## src/rtl/reversible_gate_pipe.sv

```systemverilog
// reversible_gate_pipe
//   Applies one of four 3-input reversible gates (CNOT, Toffoli, Fredkin, Peres)
//   bitwise across WIDTH lanes, then carries the result through STAGES register
//   stages with valid/ready flow control. The gate is evaluated in front of the
//   stage-1 register; every later stage is a pure delay. done_cnt counts output
//   handshakes and wraps.
// Ports:
//   clk, rst            rising-edge clock, asynchronous active-high reset
//   in_valid, in_ready  input handshake
//   mode, inv           gate select (0 CNOT, 1 Toffoli, 2 Fredkin, 3 Peres), inverse flag
//   a, b, c             control vector and the two data vectors
//   out_valid, out_ready output handshake
//   p, q, r, out_mode   gate outputs and the mode carried with them
//   done_cnt            completed output handshakes, modulo 2^CNT_W
module reversible_gate_pipe #(
    parameter int unsigned WIDTH  = 8,
    parameter int unsigned STAGES = 2,
    parameter int unsigned CNT_W  = 16
) (
    input  logic             clk,
    input  logic             rst,
    input  logic             in_valid,
    output logic             in_ready,
    input  logic [1:0]       mode,
    input  logic             inv,
    input  logic [WIDTH-1:0] a,
    input  logic [WIDTH-1:0] b,
    input  logic [WIDTH-1:0] c,
    output logic             out_valid,
    input  logic             out_ready,
    output logic [WIDTH-1:0] p,
    output logic [WIDTH-1:0] q,
    output logic [WIDTH-1:0] r,
    output logic [1:0]       out_mode,
    output logic [CNT_W-1:0] done_cnt
);

    logic [STAGES-1:0] vld_q;
    logic [STAGES-1:0] load;
    logic [WIDTH-1:0]  p_q    [STAGES];
    logic [WIDTH-1:0]  q_q    [STAGES];
    logic [WIDTH-1:0]  r_q    [STAGES];
    logic [1:0]        mode_q [STAGES];
    logic [CNT_W-1:0]  cnt_q;

    logic [WIDTH-1:0]  g_p;
    logic [WIDTH-1:0]  g_q;
    logic [WIDTH-1:0]  g_r;

    // Gate evaluation, bitwise across all lanes.
    always_comb begin
        g_p = a;
        g_q = b;
        g_r = c;
        case (mode)
            2'd0: g_q = a ^ b;
            2'd1: g_r = (a & b) ^ c;
            2'd2: begin
                // Controlled swap of b and c.
                g_q = (a & c) | (~a & b);
                g_r = (a & b) | (~a & c);
            end
            2'd3: begin
                g_q = a ^ b;
                // Inverse Peres uses the freshly computed q (a & (a^b) == a & ~b).
                g_r = inv ? ((a & ~b) ^ c) : ((a & b) ^ c);
            end
        endcase
    end

    // Stage k may load iff some stage at or after k is empty, or the output is
    // being drained. Written in closed form so there is no combinational chain
    // through the load vector itself.
    always_comb begin
        for (int unsigned k = 0; k < STAGES; k++) begin
            load[k] = out_ready;
            for (int unsigned j = 0; j < STAGES; j++) begin
                if (j >= k && !vld_q[j]) begin
                    load[k] = 1'b1;
                end
            end
        end
    end

    always_ff @(posedge clk or posedge rst) begin
        if (rst) begin
            vld_q <= '0;
            cnt_q <= '0;
            for (int unsigned k = 0; k < STAGES; k++) begin
                p_q[k]    <= '0;
                q_q[k]    <= '0;
                r_q[k]    <= '0;
                mode_q[k] <= '0;
            end
        end else begin
            if (load[0]) begin
                vld_q[0]  <= in_valid;
                p_q[0]    <= g_p;
                q_q[0]    <= g_q;
                r_q[0]    <= g_r;
                mode_q[0] <= mode;
            end
            for (int unsigned k = 1; k < STAGES; k++) begin
                if (load[k]) begin
                    vld_q[k]  <= vld_q[k-1];
                    p_q[k]    <= p_q[k-1];
                    q_q[k]    <= q_q[k-1];
                    r_q[k]    <= r_q[k-1];
                    mode_q[k] <= mode_q[k-1];
                end
            end
            if (vld_q[STAGES-1] && out_ready) begin
                cnt_q <= cnt_q + CNT_W'(1);
            end
        end
    end

    assign in_ready  = load[0];
    assign out_valid = vld_q[STAGES-1];
    assign p         = p_q[STAGES-1];
    assign q         = q_q[STAGES-1];
    assign r         = r_q[STAGES-1];
    assign out_mode  = mode_q[STAGES-1];
    assign done_cnt  = cnt_q;

endmodule

```

## config.mk

```make
export PLATFORM = ihp-sg13g2
export DESIGN_NAME = reversible_gate_pipe
export DESIGN_NICKNAME = d
export VERILOG_FILES = /design/src/rtl/reversible_gate_pipe.sv
export SDC_FILE = /design/constraint.sdc
export NUM_CORES = 1
export LEC_CHECK = 0
export BUFFER_PORTS_ARGS = -buffer_cell sg13g2_buf_2
export CAP_MARGIN = 20
export CORE_ASPECT_RATIO = 1.2
export CORE_MARGIN = 20
export CORE_UTILIZATION = 56
export CTS_CLUSTER_DIAMETER = 60
export DETAILED_ROUTE_END_ITERATION = 6
export PLACE_DENSITY = 0.81
export RECOVER_POWER = 100
export SLEW_MARGIN = 20
export SYNTH_ARGS = -nofsm -noshare
export SYNTH_HDL_FRONTEND = slang
export SYNTH_SLANG_ARGS = --single-unit
export TNS_END_PERCENT = 1
```

## constraint.sdc

```tcl
create_clock -name clk -period 2 [get_ports clk]
set_input_delay 0 -clock clk [delete_from_list [all_inputs] [get_ports clk]]
set_output_delay 0 -clock clk [all_outputs]
set_load 0.02 [all_outputs]
```

# Word-level counts from Yosys, hierarchy flattened
# Cells that the tools add are included.
# classes
n_mul	0
n_reduce_logical	3
n_lt_le_gt_ge	0
eq_ne	3
shift	0
n_addsub	1
n_bitwise	12
div	0
n_mux	6
# op_table
op	n
bitwise AND 8 bit	5
one-hot mux 8 bit (3 select lines)	1
bitwise XOR 8 bit	3
adder 16 x 1 -> 16 bit, second input constant	1
NOT 8 bit	2
bitwise OR 8 bit	2
one-hot mux 8 bit (2 select lines)	1
2-to-1 mux 8 bit	1
== test 2 bit, second input constant	2
2-to-1 mux 1 bit	3
== test 2 x 1 -> 1 bit, second input constant	1
zero test 2 bit	1
OR reduction 2 bit	1
logical AND 1 bit	1
# totals
ram_bits	0
n_memories	0
elab_cells	36
regBits	70
in_bits	31
romBits	0
latchBits	0
output_inout_bits	44

# Logic depth before layout (Yosys ltp)
# Gate-level depths: netlist (run 1).
# logic_depth
word_depth	5
mapped_depth	7

# Worst setup path after synthesis (run 1)
# No wires, ideal clock.
# synth_path
kind	reg-to-reg
start	register vld_q[1]
end	register cnt_q[13] (netlist: done_cnt[13])
period_less_slack_ps	1250
arrival_ps	1125
setup_slack_ps	750
path_stages_with_launch	5
path_buffers	0
path_cell_list	dfrbpq_1 nand4_1 nor4_2 nand4_1 xnor2_1
# synth_via
elab_chain_len	1
# synth_lines
element	line	text
start, declared	38	logic [STAGES-1:0] vld_q;
start signal, assigned by index	105	vld_q[k] <= vld_q[k-1];
logical AND 1 bit	112	if (vld_q[STAGES-1] && out_ready) begin
end signal, assigned	113	cnt_q <= cnt_q + CNT_W'(1);
end, declared	44	logic [CNT_W-1:0] cnt_q;
# Every way passes these cells.
# A chain may end at the register's enable or synchronous reset.

# Final worst setup path (run 1)
# layout_path
start	register vld_q[1]
end	output port in_ready
# layout_via
elab_chain_len	1
# layout_lines
element	line	text
2-to-1 mux 1 bit	78	if (j >= k && !vld_q[j]) begin
end, declared	23	output logic in_ready,
# Every way passes these cells.

==> results of run 1 <==
## state kept, by name (all words and copies together), names as in the netlist
name / count
q: 8
r: 8
q_q: 8
vld_q: 2
r_q: 8
p_q: 8
done_cnt: 16
out_mode: 2
p: 8
mode_q: 2
## layout make-up
class / instances / area [µm²] / share of cell area
sequential: 70 / 3430 / 0.434
multi-input combinational: 246 / 2810 / 0.355
timing repair buffer: 127 / 1150 / 0.145
clock buffer: 17 / 392 / 0.0496
inverter: 14 / 76.2 / 0.00964
clock inverter: 10 / 54.4 / 0.00689
## metal layers
layer,vias to the layer above,track usage,part of all wire
Metal4,0,0,0.022
Metal1,1558,-,-
Metal3,62,0.118,0.42
Metal2,1319,0.208,0.56
Metal5,-,0,0
## worst max-delay path, cell delays in order, from the launching register on
cell      delay [ns]
dfrbpq_1        0.24
nor2b_1         0.27
and2_1          0.22
inv_1           0.19
buf_1           0.20
buf_1           0.13
buf_1           0.12
## power by group through the flow
stage | sequential [mW] | combinational (mW) | clock, mW
6_report | 2.26 | 0.554 | 0.992
5_1_grt | 2.28 | 0.604 | 1.06
4_1_cts | 2.27 | 0.596 | 1.00
3_5_place_dp | 2.28 | 0.569 | 0
3_3_place_gp | 2.27 | 0.554 | 0
2_1_floorplan | 2.28 | 0.358 | 0
## path summary, 6_finish.rpt
| path | from | to | slack (ns) | cells past startpoint |
|---|---|---|---|---|
| min reg2reg | r[7] | r[7] | 0.29 | 2 |
| max | vld_q[1] | in_ready | 0.28 | 6 |
| max in group asynchronous | rst | r_q[13] | 0.92 | 6 |
| max reg2reg | vld_q[1] | q_q[11] | 0.47 | 6 |
| min in group asynchronous | rst | out_mode[1] | 0.31 | 3 |
| min | b[5] | q_q[13] | 0.01 | 4 |
## placed cells by master, fill, tap and decap left out
master | synthesis | layout
a21o_1 | 12 | 12
a21oi_1 | 10 | 10
a221oi_1 | 15 | 15
a22oi_1 | 2 | 2
and2_1 | 9 | 9
and4_1 | 11 | 11
buf_1 | 41 | 78
buf_2 | 3 | 30
buf_4 | 0 | 1
buf_8 | 0 | 16
dfrbpq_1 | 70 | 70
dlygate4sd3_1 | 0 | 19
inv_1 | 14 | 24
mux2_1 | 36 | 36
nand2_1 | 17 | 17
nand2b_1 | 5 | 5
nand3_1 | 15 | 15
nand3b_1 | 1 | 1
nand4_1 | 5 | 5
nor2_1 | 31 | 31
nor2b_1 | 13 | 14
nor3_1 | 9 | 9
nor4_1 | 0 | 1
o21ai_1 | 29 | 29
xnor2_1 | 13 | 13
xor2_1 | 11 | 11
## repair_timing
action	CTS	global route
hold buffers	19	0
setup buffers	0	0
endpoints found under the hold margin	23	0
## cells by family (layout without fill, tap and decap cells)
group           Yosys count  in the layout  share of synthesized area
buf+inv                  58            168                     0.0603
compound gates           68             68                      0.112
xor+xnor                 24             24                     0.0524
simple gates            118            118                      0.161
mux                      36             36                     0.0982
flops                    70             70                      0.516
==> run summary, run 1 <==
# port buffers: 74
Min Tclk post-route: 1.72 ns
Clock group share of total power: 0.261
Leading area contributor after synthesis: dfrbpq_1
Synth Cell Area: 6650 µm²
Final worst path period share: 0.862
Pre-CTS setup slack: 0.593 ns
Flop pwr share: 0.594
Metal3 wire length: 5.30 mm
Number of cell rows: 30
Top Ports: 75
Post_cts resized: 0
Net count, final: 507
Fin util: 0.705
Metal2 Wirelength: 7.08 mm
CTS Root Cell: buf_4
DR WL/cell: 26.1 µm
Critical Path RT: 2.00 ns
Final Max Slew Viols: 0
Initial drt markers: 122
Sw frac: 0.207
Metal4 wire length: 276 µm
Placed cells: 438
Syn nets: 405
Die Y: 159 µm
Sequential area share after synthesis: 0.516
Core area: 11200 µm²
H-Tree Depth: 4
Fraction of layout cells with a size suffix above 1: 0.0971
Path type of the worst setup path: flop to primary output
GR Util All Layers: 0.0790
Pwr Density: 482 nW/µm²
Internal power: 3.02 mW
Most numerous cell in the Yosys netlist: dfrbpq_1
Design Power: 3.81 mW
Starting Density: 0.593
GPL Wtd Cong: 0.524
Final setup fails: 0
ANT nets after route: 0
RSZ-0062 raised after global routing: false
CTS sink count: 70
Hpwl dp: 9.81 mm
Placed instance area: 7240 µm²
Well Taps: 0
Max Cap Viol: 0
Pins over their fanout limit: 1
Synth cell count leaders: 70 x dfrbpq_1, 41 x buf_1, 36 x mux2_1
Max VDD drop: 0.00646 V
Total negative slack: 0 ns
Reg clk slew, reported paths: 0.03 ns
CP Launch Type: flop
HP Class: primary input to flop
Global-route wire length before repair: 20.0 mm
Critical path peak fanout: 8
# diodes: 0
Netlist cell types: 24
Final-report hold violation count: 0
Initial antenna violation count: 0
Via/cell ratio: 6.07
Top cells by area, synth: dfrbpq_1 52%, mux2_1 9.8%, buf_1 4.5%
Status: finished with violations
Smallest setup slack after layout: 0.277 ns
Non-filler instance count after layout: 484
Sw Pwr: 0.787 mW
Area of the die: 22200 µm²
Grt total ovfl: 0
Avg Cell Area, Syn: 17.8 µm²
Fillcell total: 534
Post-synth top flop: dfrbpq_1
Routed WL: 12.7 mm
TritonCTS buffer count: 17
Final Hold Slack: 0.0129 ns
Cells after synthesis: 374
WP data arrival: 1.72 ns
Largest net degree at the start of global routing: 17
Synth top area share: 0.516
Yosys warning count: 1
Comb pwr share: 0.146
Design Area, Final: 7910 µm²
Failing checks: fanout limit
CTS tree: done
Slew @ Worst Pin: 0.377 ns
Die X-Extent: 139 µm
Worst setup EP type: primary output
DRT Pass-1 Iters: 4
Synthesis-stage register bit count: 70
DRC viols: 0
Clk Latency, worst-skew pair: 0.33 ns
Vias in the first global route: 3012
Clock skew: 0.00767 ns
Maximum clock path buffer count: 2
Fmax achieved: 580 MHz
Area Overhead vs Synth: 18.9%
Leakage: 256 nW
Slew HR: 0.850
Routed via count: 2939
Note: power is estimated with default switching activity, not from simulation.
==> inputs of run 2 (changes only) <==
- CELL_PAD_IN_SITES_DETAIL_PLACEMENT: default -> 1
- CELL_PAD_IN_SITES_GLOBAL_PLACEMENT: default -> 2
- CORE_MARGIN: 20 -> 35
- CORE_UTILIZATION: 56 -> 37
- PLACE_DENSITY: 0.81 -> 0.8
==> run summary, run 2 (same netlist as run 1, synthesis figures left out) <==
Status: finished with violations
Failing checks: fanout limit
Critical path peak fanout: 8 (unchanged)
Slew @ Worst Pin: 0.501 ns (+0.124 ns)
# diodes: 0 (unchanged)
Clk Latency, worst-skew pair: 0.29 ns (-0.04 ns)
Vias in the first global route: 3187 (+5.8%)
Leakage: 596 nW (+130%)
Path type of the worst setup path: flop to flop
Via/cell ratio: 6.25 (+3.0%)
Largest net degree at the start of global routing: 17 (unchanged)
Net count, final: 500 (-1.4%)
DRC viols: 0 (unchanged)
CTS tree: done
Crit-path leading delay family: simple AND/OR/NAND/NOR gates
Post_cts resized: 0 (unchanged)
Die Y: 217 µm (+36%)
GR Util All Layers: 0.0496 (-0.0294)
CP Launch Type: flop
Fillcell total: 1189 (+120%)
Hold_sp: c[0]
Multi-input gate area: 2810 µm² (unchanged)
Pins over their fanout limit: 1 (unchanged)
Reg clk slew, reported paths: 0.03 ns (about the same)
DR WL/cell: 32.5 µm (+24%)
Most frequent cells in the layout: 79 x buf_1, 70 x dfrbpq_1, 36 x mux2_1
Top Layer Used: Metal4
Area of the die: 41700 µm² (+88%)
Initial drt markers: 134 (+9.8%)
Critical Path RT: 2.16 ns (+0.16 ns)
Starting Density: 0.380 (-0.213)
Worst path bufs/invs: 2 (-2)
Grt total ovfl: 0 (unchanged)
Clock skew: 0.0107 ns (+0.00307 ns)
Final-report hold violation count: 0 (unchanged)
Min Tclk post-route: 1.44 ns (-0.280 ns)
Die X-Extent: 192 µm (+38%)
CTS sink count: 70 (unchanged)
Register area: 3430 µm² (unchanged)
Final Max Slew Viols: 0 (unchanged)
Initial antenna violation count: 0 (unchanged)
Non-filler instance count after layout: 477 (-1.4%)
# port buffers: 74 (unchanged)
R2r startpoint: vld_q[1]
Max Cap Viol: 0 (unchanged)
Routed WL: 15.5 mm (+23%)
Slew HR: 0.800 (-0.0494)
Slowest stage delay, CP: 0.24 ns (-0.03 ns)
CTS Root Cell: buf_8
Final setup fails: 0 (unchanged)
Design Power: 4.51 mW (+18%)
Cell Chain, Critical Path: nor2b_1 > and2_1 > inv_1 > buf_1 > and4_1 > nor3_1
Max reg flops: 16 (unchanged)
RSZ-0062 raised after global routing: false
Routed via count: 2983 (+1.5%)
Final worst path period share: 0.722 (-0.140)
WP data arrival: 1.60 ns (-0.12 ns)
Slowest CP cell: nor2b_1
Metal3 wire length: 6.73 mm (+27%)
Metal4 wire length: 130 µm (-53%)
Maximum clock path buffer count: 2 (unchanged)
Most common cell after layout, fill and taps aside: buf_1
ANT nets after route: 0 (unchanged)
Core area: 17500 µm² (+56%)
Total negative slack: 0 ns (unchanged)
Area Overhead vs Synth: 22.4%
GPL Wtd Cong: 0.543 (+3.7%)
TritonCTS buffer count: 17 (unchanged)
HP Class: primary input to flop
Global-route wire length before repair: 23.0 mm (+15%)
Hpwl dp: 12.4 mm (+27%)
Fraction of layout cells with a size suffix above 1: 0.0985 (+0.00143)
Placed cells: 439 (+0.23%)
Fmax achieved: 693 MHz (+19%)
DRT Pass-1 Iters: 4 (unchanged)
Critical path origin: vld_q[1]
Top Ports: 75 (unchanged)
Worst setup EP type: flop
H-Tree Depth: 4 (unchanged)
Pwr Density: 554 nW/µm² (+15%)
Well Taps: 0 (unchanged)
Max VDD drop: 0.00903 V (+40%)
Number of cell rows: 38 (+27%)
Metal2 Wirelength: 8.65 mm (+22%)
==> run 2: changes by cell type in the layout (fill, tap and decap cells not counted), sizes merged <==
cell / before / now
dlygate4sd3: 19 / 11
buf: 125 / 126
==> run 2: cell type report <==
type / count / share of cell area
clock buffers: 17 / 0.0921
clock inverters: 10 / 0.00669
inverters: 14 / 0.00936
multi-input cells: 246 / 0.345
flip-flops and latches: 70 / 0.421
repair buffers: 120 / 0.126
==> run 2: path summary, 6_finish.rpt <==
| kind | to | slack [ns] | depth (start not counted) |
|---|---|---|---|
| worst max-delay path | r_q[12] | 0.56 | 6 |
| worst min-delay path | r_q[8] | 0.03 | 5 |
| worst max register to register | r_q[12] | 0.56 | 6 |
| worst min register to register | done_cnt[15] | 0.28 | 1 |
| max in group asynchronous | q_q[10] | 1.10 | 5 |
| min in group asynchronous | done_cnt[8] | 0.09 | 2 |
==> run 2: repair_timing <==
action	4_1_cts	5_1_grt
setup buffers	0	0
endpoints found under the hold margin	12	1
hold buffers	10	1
==> run 2: report_power, final <==
part           switching [mW]  internal [mW]  total, mW
Clock                   0.479           1.21       1.69
Sequential              0.106           2.16       2.26
Combinational           0.320          0.239      0.559
==> run 2: metal layers <==
layer / up-vias / track usage
Metal3: 16 / 0.0780
Metal1: 1549 / -
Metal5: - / 0
Metal4: 0 / 0
Metal2: 1418 / 0.125
==> run 2: stage by stage <==
stage | hold slack, ns | utilization | setup WS (ns) | instance area (µm²)
6_report | 0.0297 | 0.465 | 0.557 | 8140
5_1_grt | 0.0408 | 0.465 | 0.378 | 8140
4_1_cts | 0.00369 | 0.470 | 0.596 | 8230
3_5_place_dp | 0.174 | 0.415 | 0.638 | 7260
3_3_place_gp | 0.173 | 0.415 | 0.696 | 7260
2_1_floorplan | 0.0968 | - | 0.571 | 6650
==> run 2: worst min-delay path, cell delays in order <==
cell and delay, ns:
buf_2 0.07, inv_1 0.05, o21ai_1 0.06, nand4_1 0.05
a22oi_1 0.05
==> inputs of run 3 (changes only) <==
- CORE_UTILIZATION: 37 -> 34
- PLACE_DENSITY: 0.8 -> 0.77
- clock period: 2 -> 1.2 ns (I/O delays scaled with it)
==> run summary, run 3 (same netlist as run 1, synthesis figures left out) <==
Clock skew: 0.00775 ns (-0.00299 ns)
Initial antenna violation count: 0 (unchanged)
Pwr Density: 908 nW/µm² (+64%)
Max reg flops: 16 (unchanged)
Min Tclk post-route: 1.12 ns (-0.322 ns)
Fmax achieved: 892 MHz (+29%)
GPL Wtd Cong: 0.519 (-4.5%)
Routed via count: 2984 (+0.034%)
Grt total ovfl: 0 (unchanged)
Number of cell rows: 39 (+2.6%)
Pre-CTS setup slack: 0.0305 ns (-0.608 ns)
Core area: 18800 µm² (+7.1%)
Status: finished with violations
Final Max Slew Viols: 0 (unchanged)
DR WL/cell: 32.0 µm (-1.7%)
Register area: 3430 µm² (unchanged)
Net count, final: 524 (+4.8%)
DRC viols: 0 (unchanged)
Global-route wire length before repair: 23.7 mm (+3.5%)
Largest net degree at the start of global routing: 17 (unchanged)
Smallest setup slack after layout: 0.0785 ns (-0.478 ns)
Fin util: 0.445 (-0.0194)
# port buffers: 74 (unchanged)
CTS sink count: 70 (unchanged)
GR Util All Layers: 0.0489 (-0.000738)
Worst setup EP type: flop
Fillcell total: 1277 (+7.4%)
Routed WL: 16.0 mm (+3.3%)
HP Class: primary input to flop
Die Y: 223 µm (+2.9%)
Max Cap Viol: 0 (unchanged)
CTS Root Cell: buf_8
Final setup fails: 0 (unchanged)
Path type of the worst setup path: flop to flop
Multi-input gate area: 2820 µm² (+0.58%)
CTS tree: done
Slew HR: 0.907 (+0.107)
Top Ports: 75 (unchanged)
Critical Path RT: 1.37 ns (-0.79 ns)
Initial drt markers: 149 (+11%)
Maximum clock path buffer count: 2 (unchanged)
Total negative slack: 0 ns (unchanged)
Most common cell after layout, fill and taps aside: buf_1
Reg clk slew, reported paths: 0.03 ns (about the same)
Die X-Extent: 198 µm (+2.7%)
Starting Density: 0.355 (-0.0251)
Final-report hold violation count: 0 (unchanged)
ANT nets after route: 0 (unchanged)
Pins over their fanout limit: 1 (unchanged)
Slew @ Worst Pin: 0.233 ns (-0.268 ns)
Vias in the first global route: 3224 (+1.2%)
WP data arrival: 1.29 ns (-0.31 ns)
Fraction of layout cells with a size suffix above 1: 0.118 (+0.0192)
Critical path peak fanout: 8 (unchanged)
Max VDD drop: 0.00813 V (-10%)
# diodes: 0 (unchanged)
Well Taps: 0 (unchanged)
Hpwl dp: 12.7 mm (+2.7%)
Area of the die: 44100 µm² (+5.8%)
H-Tree Depth: 4 (unchanged)
Area Overhead vs Synth: 25.6%
DRT Pass-1 Iters: 4 (unchanged)
TritonCTS buffer count: 17 (unchanged)
Via/cell ratio: 5.96 (-4.8%)
Failing checks: fanout limit
CP Launch Type: flop
Clk Latency, worst-skew pair: 0.30 ns (about the same)
Leakage: 661 nW (+11%)
Final worst path period share: 0.935 (+0.213)
Most frequent cells in the layout: 94 x buf_1, 70 x dfrbpq_1, 38 x buf_2
[run 3: cell type report]
class                   instances  area share
flip-flops and latches         70       0.411
multi-input cells             246       0.338
repair buffers                144       0.146
clock buffers                  17      0.0897
inverters                      14     0.00912
clock inverters                10     0.00652
[run 3: metrics by stage]
stage                     hold WS (ns)  cells  total power [mW]  area, µm²
after floorplan                 0.0968    374              4.38       6650
after global placement           0.198    459              4.81       7420
after detailed placement         0.197    459              4.84       7420
after CTS                       0.0101    497              7.72       8410
after global routing            0.0306    501              7.87       8350
final                           0.0154    501              7.58       8350
[run 3: worst paths after layout]
kind	startpoint	to	slack, ns	cells after the start
setup / recovery	vld_q[1]	p_q[15]	0.08	5
hold / removal	b[7]	r_q[15]	0.02	3
setup reg to reg	vld_q[1]	p_q[15]	0.08	5
hold reg to reg	done_cnt[15]	done_cnt[15]	0.28	1
max in group asynchronous	rst	q_q[9]	0.29	5
min in group asynchronous	rst	p[6]	0.37	3
[run 3: where the power goes]
group	total [mW]	internal [mW]	switching, mW
Clock	2.83	2.02	0.813
Sequential	3.74	3.60	0.143
Combinational	1.01	0.431	0.580
Total	7.58	6.04	1.54
[run 3: critical path, cell delays in order (launching register included)]
cell	delay (ns)
dfrbpq_1	0.21
nor2b_2	0.16
and2_2	0.15
buf_1	0.09
buf_1	0.20
mux2_1	0.20
[run 3: layer usage]
metal   vias up  wire length, µm  part of all wire  global-route usage
Metal5        -                0                 0                   0
Metal2     1367             9020              0.56               0.124
Metal4        0              123            0.0077                   0
Metal3       22             6880              0.43              0.0760
Metal1     1595                -                 -                   -
[run 3: what timing repair did]
| item | in CTS | in global routing |
|---|---|---|
| setup buffers | 0 | 4 |
| resized for setup | 1 | 1 |
| hold buffers | 11 | 0 |
| endpoints found under the setup margin | 1 | 9 |
| hold endpoints to repair | 13 | 0 |
| pin swaps | 0 | 1 |
